**config.mk**
```make
export PLATFORM = asap7
export DESIGN_NAME = fp16_add_engine
export DESIGN_NICKNAME = d
export VERILOG_FILES = /design/src/rtl/fp16_add_engine.sv
export SDC_FILE = /design/constraint.sdc
export NUM_CORES = 1
export LEC_CHECK = 0
export ABC_AREA = 1
export BUFFER_PORTS_ARGS = -buffer_cell BUFx4_ASAP7_75t_R
export CORE_AREA = 0.5 0.5 4.6 4.8
export CORNER = TC
export DETAILED_ROUTE_END_ITERATION = 6
export DIE_AREA = 0 0 5.1 5.3
export HOLD_SLACK_MARGIN = 10.0
export PLACE_DENSITY = 0.49
export SLEW_MARGIN = 0
export SYNTH_ARGS = -nofsm -noshare
export SYNTH_HDL_FRONTEND = slang
export SYNTH_SLANG_ARGS = --single-unit
```
**constraint.sdc**
```tcl
# times in ps, capacitances in fF
create_clock -name clk -period 220 [get_ports clk]
set_input_delay 11 -clock clk [delete_from_list [all_inputs] [get_ports clk]]
set_output_delay 11 -clock clk [all_outputs]
set_load 10 [all_outputs]
```
**src/rtl/fp16_add_engine.sv**
```systemverilog
`default_nettype none
// ============================================================================
//  Module   : fp16_add_engine
//  Purpose  : Self-sequencing FP16 (1-5-10, bias 15) adder over a private
//             256x8 memory; optional macro FP16_ADD_ROUND_NEAREST_EN selects
//             round-to-nearest-even instead of truncation.
//  Revision : 1.0 - initial release
// ============================================================================

module fp16_add_mem #(
    parameter int MEM_DEPTH = 256,
    parameter int ADDR_W    = 8
) (
    input  logic              clk,
    input  logic              i_we,
    input  logic [ADDR_W-1:0] i_addr,
    input  logic [7:0]        i_wdata,
    output logic [7:0]        o_rdata
);
    logic [7:0] my_memory [0:MEM_DEPTH-1];

    assign o_rdata = my_memory[i_addr];

    always_ff @(posedge clk) begin
        if (i_we) begin
            my_memory[i_addr] <= i_wdata;
        end
    end
endmodule

module fp16_add_engine #(
    parameter int OP_BASE   = 128,
    parameter int RES_BASE  = 132,
    parameter int MEM_DEPTH = 256
) (
    input  logic clk,
    input  logic reset,
    output logic done
);
    localparam int c_AW = $clog2(MEM_DEPTH);
    localparam logic [c_AW-1:0] c_A_MSB   = c_AW'(OP_BASE);
    localparam logic [c_AW-1:0] c_A_LSB   = c_AW'(OP_BASE + 1);
    localparam logic [c_AW-1:0] c_B_MSB   = c_AW'(OP_BASE + 2);
    localparam logic [c_AW-1:0] c_B_LSB   = c_AW'(OP_BASE + 3);
    localparam logic [c_AW-1:0] c_RES_MSB = c_AW'(RES_BASE);
    localparam logic [c_AW-1:0] c_RES_LSB = c_AW'(RES_BASE + 1);

    typedef enum logic [3:0] {
        ST_IDLE, ST_RD0, ST_RD1, ST_RD2, ST_RD3,
        ST_ALIGN, ST_ADD, ST_NORM, ST_WR0, ST_WR1, ST_DONE
    } state_t;

    state_t            r_state, w_state_nxt;
    logic              r_done;
    logic [15:0]       r_op_a, r_op_b, r_result;
    logic              r_sign, r_sub;
    logic [4:0]        r_exp;
    logic [13:0]       r_sig_l, r_sig_s;
    logic [14:0]       r_sum;

    logic [c_AW-1:0]   w_addr;
    logic              w_we;
    logic [7:0]        w_wdata, w_rdata;

    fp16_add_mem #(.MEM_DEPTH(MEM_DEPTH), .ADDR_W(c_AW)) data_mem1 (
        .clk     (clk),
        .i_we    (w_we),
        .i_addr  (w_addr),
        .i_wdata (w_wdata),
        .o_rdata (w_rdata)
    );

    assign done = r_done;

    always_ff @(posedge clk or negedge reset) begin
        if (!reset) begin
            r_state <= ST_IDLE;
            r_done  <= 1'b0;
        end else begin
            r_state <= w_state_nxt;
            r_done  <= (w_state_nxt == ST_DONE);
        end
    end

    always_comb begin
        w_state_nxt = r_state;
        w_addr      = c_A_MSB;
        w_we        = 1'b0;
        w_wdata     = r_result[15:8];
        case (r_state)
            ST_IDLE:  w_state_nxt = ST_RD0;
            ST_RD0:   begin w_addr = c_A_MSB; w_state_nxt = ST_RD1; end
            ST_RD1:   begin w_addr = c_A_LSB; w_state_nxt = ST_RD2; end
            ST_RD2:   begin w_addr = c_B_MSB; w_state_nxt = ST_RD3; end
            ST_RD3:   begin w_addr = c_B_LSB; w_state_nxt = ST_ALIGN; end
            ST_ALIGN: w_state_nxt = ST_ADD;
            ST_ADD:   w_state_nxt = ST_NORM;
            ST_NORM:  w_state_nxt = ST_WR0;
            ST_WR0: begin
                w_addr      = c_RES_MSB;
                w_we        = 1'b1;
                w_wdata     = r_result[15:8];
                w_state_nxt = ST_WR1;
            end
            ST_WR1: begin
                w_addr      = c_RES_LSB;
                w_we        = 1'b1;
                w_wdata     = r_result[7:0];
                w_state_nxt = ST_DONE;
            end
            ST_DONE:  w_state_nxt = ST_DONE;
            default:  w_state_nxt = ST_IDLE;
        endcase
    end

    // Alignment: larger magnitude by {E,F}; smaller gets G/R bits plus sticky
    logic        w_a_big;
    logic [15:0] w_big, w_sml;
    logic [10:0] w_sig_big, w_sig_sml;
    logic [4:0]  w_diff;
    logic [3:0]  w_shamt;
    logic [26:0] w_shift;
    logic [13:0] w_sml_al;

    always_comb begin
        w_a_big   = (r_op_a[14:0] >= r_op_b[14:0]);
        w_big     = w_a_big ? r_op_a : r_op_b;
        w_sml     = w_a_big ? r_op_b : r_op_a;
        w_sig_big = {(w_big[14:10] != 5'd0), w_big[9:0]};
        w_sig_sml = {(w_sml[14:10] != 5'd0), w_sml[9:0]};
        w_diff    = w_big[14:10] - w_sml[14:10];
        w_shamt   = (w_diff > 5'd14) ? 4'd14 : w_diff[3:0];
        w_shift   = {w_sig_sml, 16'd0} >> w_shamt;
        w_sml_al  = {w_shift[26:14], |w_shift[13:0]};
    end

    // Normalisation and result packing
    logic [3:0]        w_lz;
    logic signed [6:0] w_exp;
    logic [9:0]        w_frac;
    logic [15:0]       w_result;
`ifdef FP16_ADD_ROUND_NEAREST_EN
    logic [13:0]       w_ext;
    logic [11:0]       w_rnd;
`endif

    always_comb begin
        w_lz = 4'd0;
        for (int i = 0; i < 14; i++) begin
            if (r_sum[i]) w_lz = 4'(13 - i);
        end
        if (r_sum[14]) w_exp = $signed({2'b00, r_exp}) + 7'sd1;
        else           w_exp = $signed({2'b00, r_exp}) - $signed({3'b000, w_lz});
`ifdef FP16_ADD_ROUND_NEAREST_EN
        if (r_sum[14]) w_ext = {r_sum[14:4], r_sum[3], r_sum[2], |r_sum[1:0]};
        else           w_ext = r_sum[13:0] << w_lz;
        w_rnd = {1'b0, w_ext[13:3]} + {11'd0, w_ext[2] & (w_ext[1] | w_ext[0] | w_ext[3])};
        if (w_rnd[11]) begin
            w_frac = w_rnd[10:1];
            w_exp  = w_exp + 7'sd1;
        end else begin
            w_frac = w_rnd[9:0];
        end
`else
        if (r_sum[14]) w_frac = r_sum[13:4];
        else           w_frac = 10'((r_sum[13:0] << w_lz) >> 3);
`endif
        if (r_sum == 15'd0)      w_result = 16'h0000;
        else if (w_exp > 7'sd31) w_result = {r_sign, 15'h7FFF};
        else if (w_exp < 7'sd1)  w_result = 16'h0000;
        else                     w_result = {r_sign, w_exp[4:0], w_frac};
    end

    always_ff @(posedge clk or negedge reset) begin
        if (!reset) begin
            r_op_a   <= 16'd0;
            r_op_b   <= 16'd0;
            r_sign   <= 1'b0;
            r_sub    <= 1'b0;
            r_exp    <= 5'd0;
            r_sig_l  <= 14'd0;
            r_sig_s  <= 14'd0;
            r_sum    <= 15'd0;
            r_result <= 16'd0;
        end else begin
            case (r_state)
                ST_RD0: r_op_a[15:8] <= w_rdata;
                ST_RD1: r_op_a[7:0]  <= w_rdata;
                ST_RD2: r_op_b[15:8] <= w_rdata;
                ST_RD3: r_op_b[7:0]  <= w_rdata;
                ST_ALIGN: begin
                    r_sig_l <= {w_sig_big, 3'b000};
                    r_sig_s <= w_sml_al;
                    r_exp   <= w_big[14:10];
                    r_sign  <= w_big[15];
                    r_sub   <= r_op_a[15] ^ r_op_b[15];
                end
                ST_ADD: begin
                    if (r_sub) r_sum <= {1'b0, r_sig_l} - {1'b0, r_sig_s};
                    else       r_sum <= {1'b0, r_sig_l} + {1'b0, r_sig_s};
                end
                ST_NORM: r_result <= w_result;
                default: ;
            endcase
        end
    end
endmodule
`default_nettype wire

```
==> impl_metrics.csv, run 1 <==
group,metric,value,unit
run_status,status,"finished clean",
worst_setup_path,cp_max_fo,5,
routing,avgRoutedWirePerCell,0.706,µm
worst_setup_path,crit_path_start,"r_state[1]",
yosys,synthCells,25,
timing,final-hold-violation-count,0,
routing,drc,0,
clock_tree,cts_tree,"done",
worst_setup_path,cp_slowest_cell,"DFFASRHQNx1",
timing,fmaxAchievable,5900,MHz
global_route,grt_usage,3.14,%
die,die_y,5.30,µm
clock_tree,clockBufferDepth,2,
clock_tree,clock_latency,36,ps
yosys,synth_area,3.85,µm²
clock_tree,cts_root_buf,"BUFx2",
yosys,ys_ff_latch,5,
die,dieArea,27.0,µm²
die,rows,15,
worst_setup_path,cp.required,238,ps
layout,n_antenna_cell,0,
timing,finalSetupTns,0,ps
yosys,synthFlopType,"DFFASRHQNx1",
clock_tree,cts.clk_slew.worst_paths,12,ps
worst_setup_path,reg2reg_depth,4,
routing,drtAntennaViolNets,0,
power,p_leak,0.00427,µW
yosys,synth_top_area_share,49.2,%
layout,final_layout_size_suffix_gt1_share,44.7,%
clock_tree,cts_inserted_buffers,3,
clock_tree,clock_sinks,5,
power,p_per_area,9150,nW/µm²
timing,max_slew_margin,76.7,%
global_route,grt_pass1_vias,222,
worst_setup_path,crit_chain,"NOR2x2 > NAND2x2 > INVx3 > NOR2x2",
yosys,synth.area.top_cells,"DFFASRHQNx1 (49%), NOR2x2 (11%), OAI21x1 (6.1%)",
placement,io_buffers,2,
routing,dr_wl_m3,24,µm
global_route,grt_overflow_total,0,
routing,drt-initial-drc-count,0,
power,p_total,51.4,µW
die,num_io_pins,3,
worst_setup_path,crit_path_start_kind,"flip-flop",
job,maxCapViolations,0,
worst_setup_path,rrSetupSlack,50,ps
layout,area_delta_synth_final,45.8,%
worst_setup_path,r2r_start,"r_state[1]",
yosys,ys.warnings.count,1,
yosys,synth_cell_type_count,14,
worst_setup_path,slowest_delay,86,ps
worst_hold_path,holdCritPathClass,"in -> async",
yosys,syn_area_per_cell,0.154,µm²
die,fp.dieW,5.10,µm
routing,dr_wl_m4,5,µm
global_route,grt_max_degree,6,
yosys,synth_common_cells,"DFFASRHQNx1 (5), INVx1 (3), NOR2x2 (3)",
placement,gp_congestion,0.472,
routing,vias_per_cell,3.34,
routing,wl_m2,17,µm
timing,slew_violations,0,
yosys,synth-seq-area-share,49.2,%
timing,rsz0062_at_grt,"false",
global_route,grt_pass1_wl,88,µm
layout,nNetsFinal,41,
routing,dr.pass1.iters,1,
routing,routed_wirelength,48,µm
worst_setup_path,crit_type,"reg -> reg",
yosys,yosysTopAreaCell,"DFFASRHQNx1",
timing,worst_pin_slew,74.5,ps
layout,filler_cell_count,83,
yosys,async_reset_ff_share,100,%
yosys,synth.most_common_cell,"DFFASRHQNx1",
timing,skew,1.44,ps
worst_setup_path,crit_top_cell,"NOR2x2",
clock_tree,htreeDepth,1,
timing,period_share,77.1,%
worst_setup_path,crit_arrival,187,ps
routing,via_count,227,
timing,min_period,170,ps
timing,setup-violations-final,0,
worst_setup_path,worstReg2RegEnd,"r_state[3]",
die,core_area,16.4,µm²
placement,dp_hpwl,36.9,µm
power,vdd_drop_max,2370,µV
routing,routed.top_layer,"M4",
worst_setup_path,cp-end-kind,"flip-flop",
die,initial_core_util,23.5,%
## per-layer routing
metal / GRT usage, % / up-vias
M3: 5.63 / 8
M2: 5.44 / 128
M4: 3.72 / 0
M6: 0 / 0
M7: 0 / -
M5: 0.998 / 0
M1: - / 91
## critical path, delay by kind of cell, from the launching register on
kind / cells / cell delay (ps)
flip-flops: 1 / 86
AND/OR/NAND/NOR: 3 / 54
buffers and inverters: 1 / 11
## where the power goes
part | switching, µW | total, µW | internal [µW]
logic | 1.34 | 2.44 | 1.09
clock network | 11.1 | 29.3 | 18.2
registers | 0 | 19.7 | 19.7
total | 12.4 | 51.4 | 38.9
## registers in the layout, indices dropped and copies added (netlist names)
signal / flops
r_state: 4
done: 1
## metrics by stage
stage	instances	utilization, %	area, µm²	hold WS [ps]	setup WS, ps
finish	68	34.2	5.61	21.0	50.4
global route	68	34.2	5.61	19.6	43.0
CTS	68	34.2	5.61	20.6	49.1
detailed placement	61	31.1	5.10	10.8	50.3
global placement	61	31.1	5.10	10.8	52.9
floorplan	29	-	4.02	-10.2	59.0
## cells in the final DEF, fill, tap and decap left out, types with 2 or more instances in the layout
cell         Yosys  final
BUFx2            0      7
BUFx4            0      2
DFFASRHQNx1      5      5
INVx1            3      3
NAND2x1          2      2
NOR2x1           2      2
NOR2x2           3      3
OAI21x1          2      2
TIEHIx1          1      5
## what timing repair did
action                    in CTS  in global routing
hold endpoints to repair       5                  0
hold buffers                   3                  0
setup buffers                  0                  0
resized for setup              0                  0
## logic make-up after synthesis
group	share of synthesized area [%]
compound gates	11.7
xor+xnor	4.55
buf+inv	6.82
flops	49.2
other cells	1.14
simple gates	26.5
## layout make-up
| type | instances | area (µm²) | share of cell area [%] |
|---|---|---|---|
| flip-flops and latches | 5 | 1.90 | 33.8 |
| multi-input cells | 14 | 1.65 | 29.4 |
| well taps | 30 | 0.875 | 15.6 |
| repair buffers | 5 | 0.423 | 7.53 |
| clock buffers | 4 | 0.292 | 5.19 |
| inverters | 5 | 0.262 | 4.68 |
| tie cells | 5 | 0.219 | 3.90 |
## how the worst max path moves through the flow
stage | slack, ps | depth (start not counted) | endpoint
floorplan | 59 | 4 | r_state[3]
global placement | 53 | 4 | r_state[3]
detailed placement | 50 | 4 | r_state[3]
CTS | 49 | 4 | r_state[3]
global route | 43 | 4 | r_state[3]
finish | 50 | 4 | r_state[3]
Power figures use the tool's default switching activity.
==> run 2: changes to the inputs <==
==> constraint.sdc (replaced) <==
# times in ps, capacitances in fF
create_clock -name clk -period 170 [get_ports clk]
set_input_delay 8.5 -clock clk [delete_from_list [all_inputs] [get_ports clk]]
set_output_delay 8.5 -clock clk [all_outputs]
set_load 10 [all_outputs]
==> run 2 against run 1 <==
- maximum frequency up 3.4%
- total power up 29%
- sequential share of layout area down 0.52 points
- critical path type unchanged
- largest power group unchanged
==> impl_metrics.csv, run 2 (synthesis gave the netlist of run 1 again) <==
group,metric,value,unit
worst_setup_path,path_buf_inv,1,
worst_setup_path,cp_max_fo,5,
worst_setup_path,slowest_delay,85,ps
routing,drc,0,
die,initial_core_util,23.5,%
die,fp.dieW,5.10,µm
layout,layout_common_cells,"BUFx2 (7), DFFASRHQNx1 (5), TIEHIx1 (5)",
worst_setup_path,cp_slowest_cell,"DFFASRHQNx1",
placement,dp_hpwl,36.5,µm
clock_tree,cts.clk_slew.worst_paths,12,ps
worst_setup_path,crit_family,"flip-flops",
worst_setup_path,cp.required,188,ps
clock_tree,clock_sinks,5,
routing,drtAntennaViolNets,0,
layout,filler_cell_count,88,
timing,finalSetupTns,0,ps
clock_tree,cts_inserted_buffers,3,
routing,routed_wirelength,47,µm
layout,layout_commonest_cell,"BUFx2",
placement,gp_congestion,0.472,
global_route,grt_max_degree,6,
die,dieArea,27.0,µm²
worst_hold_path,holdCritPathClass,"in -> async",
global_route,grt_pass1_vias,226,
timing,max_slew_margin,77.7,%
layout,n_antenna_cell,0,
layout,multiInputGateArea,1.65,µm²
power,p_leak,0.00447,µW
routing,dr.pass1.iters,1,
timing,skew,1.47,ps
layout,nNetsFinal,42,
worst_setup_path,crit_type,"reg -> reg",
power,p_per_area,11700,nW/µm²
placement,io_buffers,2,
routing,via_count,234,
worst_setup_path,crit_arrival,182,ps
routing,vias_per_cell,3.39,
global_route,grt_overflow_total,0,
worst_setup_path,crit_path_start_kind,"flip-flop",
timing,final-hold-violation-count,0,
timing,worst_pin_slew,71.4,ps
timing,slew_violations,0,
run_status,status,"finished clean",
layout,final_layout_size_suffix_gt1_share,46.2,%
die,num_io_pins,3,
clock_tree,clock_latency,35,ps
routing,drt-initial-drc-count,0,
layout,largest-register,"r_state",
die,core_area,16.4,µm²
layout,largest_reg_flops,4,
power,p_total,66.5,µW
job,maxCapViolations,0,
global_route,grt_usage,3.02,%
timing,period_share,96.5,%
die,rows,15,
global_route,grt_pass1_wl,86,µm
clock_tree,cts_root_buf,"BUFx2",
routing,avgRoutedWirePerCell,0.681,µm
timing,setup-violations-final,0,
worst_setup_path,crit_chain,"NOR2x2 > NAND2x2 > INVx3 > NOR2x2",
worst_setup_path,crit_top_cell,"NOR2x2",
clock_tree,htreeDepth,1,
timing,fmaxAchievable,6100,MHz
worst_setup_path,cp-end-kind,"flip-flop",
clock_tree,clockBufferDepth,2,
die,die_y,5.30,µm
layout,area_delta_synth_final,48.1,%
clock_tree,cts_tree,"done",
timing,rsz0062_at_grt,"false",
timing,min_period,164,ps
clock_tree,cts_setup_buffers,0,
layout,ff_latch_area,1.90,µm²
power,vdd_drop_max,2240,µV
==> run 2: worst min-delay path, cell delays in order <==
cell   delay [ps]
BUFx2          13
BUFx2          16
BUFx4          21
BUFx2          24
==> run 2: cell type report <==
class | instances | area share (%)
Sequential cell | 5 | 33.2
Multi-Input combinational cell | 14 | 28.9
Tap cell | 30 | 15.3
Timing Repair Buffer | 6 | 8.95
Clock buffer | 4 | 5.12
Inverter | 5 | 4.60
Tie cell | 5 | 3.84
==> run 2: final timing paths <==
kind | start | to | slack [ps] | cells past startpoint
max | r_state[0] | r_state[3] | 6 | 4
min | reset | r_state[2] | 19 | 4
max reg2reg | r_state[0] | r_state[3] | 6 | 4
min reg2reg | r_state[3] | r_state[2] | 85 | 2
max in group asynchronous | reset | r_state[3] | 136 | 4
min in group clk | r_state[3] | r_state[2] | 85 | 2
==> run 2: power by group <==
group	leakage [µW]	switching (µW)	internal, µW	total, µW
clock network	0.000273	14.4	23.5	37.9
logic	0.00329	1.73	1.41	3.14
registers	0.000903	0	25.4	25.4
total	0.00447	16.1	50.4	66.5
==> run 2: layer usage <==
| layer | GRT usage (%) | vias up | routed length [µm] |
|---|---|---|---|
| M1 | - | 94 | - |
| M4 | 1.59 | 4 | 3 |
| M7 | 0 | - | 0 |
| M3 | 4.04 | 13 | 19 |
| M5 | 3.00 | 0 | 2 |
| M2 | 6.92 | 123 | 22 |
| M6 | 0 | 0 | 0 |
==> run 2: per-stage QoR <==
step | std cells | hold slack [ps] | setup WS [ps] | util, % | cell area (µm²)
2_1_floorplan | 29 | -12.7 | 9.01 | - | 4.02
3_3_place_gp | 62 | 8.31 | 6.30 | 31.6 | 5.19
3_5_place_dp | 62 | 8.32 | 6.29 | 31.6 | 5.19
4_1_cts | 69 | 18.2 | 4.57 | 34.8 | 5.70
5_1_grt | 69 | 17.3 | 1.68 | 34.8 | 5.70
6_report | 69 | 18.6 | 5.99 | 34.8 | 5.70
==> run 2: what timing repair did <==
item,in CTS,in global routing
hold buffers,3,0
gates resized for setup,0,0
endpoints found under the hold margin,5,0
setup endpoints to repair,0,0
==> run 3: changes to the inputs <==
==> constraint.sdc (replaced) <==
# times in ps, capacitances in fF
create_clock -name clk -period 170 [get_ports clk]
set_input_delay 25.5 -clock clk [delete_from_list [all_inputs] [get_ports clk]]
set_output_delay 25.5 -clock clk [all_outputs]
set_load 10 [all_outputs]
==> run 3 against run 2 <==
- critical path depth unchanged
- clock skew did not move
- worst setup slack about the same
- combinational power decreased by 12%
- maximum frequency about the same
- die area did not move
- sequential power hardly changed
- core utilization down 0.44 points
- total power down 0.57%
- global-route usage did not move
- critical endpoint unchanged
- register-to-register slack about the same
- first-iteration DRC count is the same
==> impl_metrics.csv, run 3 (synthesis gave the netlist of run 1 again) <==
group,metric,value,unit
run_status,status,"finished clean",
timing,min_period,164,ps
layout,nNetsFinal,41,
global_route,use_m2,6.92,%
worst_setup_path,crit_arrival,182,ps
layout,layout_common_cells,"BUFx2 (6), DFFASRHQNx1 (5), TIEHIx1 (5)",
worst_setup_path,cp_max_fo,5,
placement,gp_congestion,0.472,
die,dieArea,27.0,µm²
clock_tree,cts_root_buf,"BUFx2",
timing,rsz0062_at_grt,"false",
worst_setup_path,cp.required,188,ps
worst_setup_path,crit_type,"reg -> reg",
worst_setup_path,crit_path_start_kind,"flip-flop",
timing,worst_pin_slew,71.4,ps
routing,drc,0,
routing,dr.pass1.iters,1,
routing,drtAntennaViolNets,0,
layout,final_layout_size_suffix_gt1_share,44.7,%
clock_tree,cts_tree,"done",
clock_tree,clock_latency,35,ps
timing,finalSetupTns,0,ps
timing,final-hold-violation-count,0,
routing,avgRoutedWirePerCell,0.676,µm
die,core_area,16.4,µm²
routing,via_count,230,
clock_tree,cts_setup_buffers,0,
timing,max_slew_margin,77.7,%
layout,filler_cell_count,88,
die,initial_core_util,23.5,%
global_route,grt_overflow_total,0,
die,die_y,5.30,µm
die,rows,15,
worst_setup_path,cp_slowest_cell,"DFFASRHQNx1",
routing,dr_wl_m3,19,µm
placement,io_buffers,2,
power,p_leak,0.00440,µW
routing,routed_wirelength,46,µm
die,num_io_pins,3,
power,vdd_drop_max,2240,µV
global_route,grt_pass1_wl,86,µm
clock_tree,cts_inserted_buffers,3,
worst_setup_path,crit_chain,"NOR2x2 > NAND2x2 > INVx3 > NOR2x2",
power,p_per_area,11800,nW/µm²
global_route,globalRoutem4Util,1.59,%
die,fp.dieW,5.10,µm
global_route,grt_pass1_vias,226,
layout,n_antenna_cell,0,
worst_setup_path,crit_top_cell,"NOR2x2",
timing,skew,1.47,ps
clock_tree,clockBufferDepth,2,
job,maxCapViolations,0,
routing,vias_per_cell,3.38,
worst_setup_path,crit_family,"flip-flops",
layout,ff_latch_area,1.90,µm²
timing,setup-violations-final,0,
routing,drt-initial-drc-count,0,
global_route,busiest_layer,"M2",
global_route,grt_usage,3.02,%
worst_setup_path,cp-end-kind,"flip-flop",
global_route,m3_usage,4.04,%
worst_setup_path,cp.depth,4,
layout,area_delta_synth_final,46.2,%
worst_hold_path,holdCritPathClass,"in -> async",
global_route,grt_max_degree,6,
timing,slew_violations,0,
placement,dp_hpwl,36.5,µm
clock_tree,htreeDepth,1,
timing,period_share,96.5,%
routing,wl_m2,22,µm
layout,largest-register,"r_state",
timing,fmaxAchievable,6100,MHz
worst_setup_path,slowest_delay,85,ps
worst_setup_path,reg2reg_depth,4,
power,p_total,66.2,µW
clock_tree,cts.clk_slew.worst_paths,12,ps
clock_tree,clock_sinks,5,
routing,dr_wl_m4,3,µm
worst_setup_path,path_buf_inv,1,
layout,largest_reg_flops,4,
layout,layout_commonest_cell,"BUFx2",
layout,multiInputGateArea,1.65,µm²
run 3: cell type report:
type                       count  share of cell area [%]
sequential                     5                    33.7
multi-input combinational     14                    29.3
tap                           30                    15.5
timing repair buffer           5                    7.77
clock buffer                   4                    5.18
inverter                       5                    4.66
tie                            5                    3.89
run 3: path summary, 6_finish.rpt:
path	start	endpoint	slack, ps
setup reg to reg	r_state[0]	r_state[3]	6
hold reg to reg	r_state[3]	r_state[2]	85
setup / recovery	r_state[0]	r_state[3]	6
max in group asynchronous	reset	r_state[3]	135
min in group clk	r_state[3]	r_state[2]	85
hold / removal	reset	r_state[2]	20
run 3: per-stage QoR:
step | setup slack, ps | cells | util [%] | hold slack (ps) | cell area (µm²)
6_report | 5.99 | 68 | 34.3 | 20.1 | 5.63
4_1_cts | 4.57 | 68 | 34.3 | 19.9 | 5.63
2_1_floorplan | 9.01 | 29 | - | 4.34 | 4.02
3_3_place_gp | 6.30 | 62 | 31.6 | 25.3 | 5.19
3_5_place_dp | 6.29 | 62 | 31.6 | 25.3 | 5.19
5_1_grt | 1.68 | 68 | 34.3 | 18.7 | 5.63
run 3: per-layer routing:
| metal | vias up | part of all wire (%) |
|---|---|---|
| M6 | 0 | 0 |
| M5 | 0 | 4.3 |
| M2 | 121 | 48 |
| M3 | 13 | 41 |
| M4 | 4 | 6.5 |
| M7 | - | 0 |
| M1 | 92 | - |
run 3: timing repair:
item                      in CTS  in global routing
resized for setup              0                  0
hold buffers                   2                  0
hold endpoints to repair       5                  0
run 3: report_power, final:
group          leakage [µW]  internal, µW  switching [µW]
Combinational       0.00322          1.12            1.64
Sequential         0.000903          25.4               0
Clock              0.000273          23.5            14.4
run 3: worst reg2reg max path, stage by stage (launching register included):
cell and delay (ps):
DFFASRHQNx1 85, NOR2x2 22, NAND2x2 18, INVx3 11
NOR2x2 10
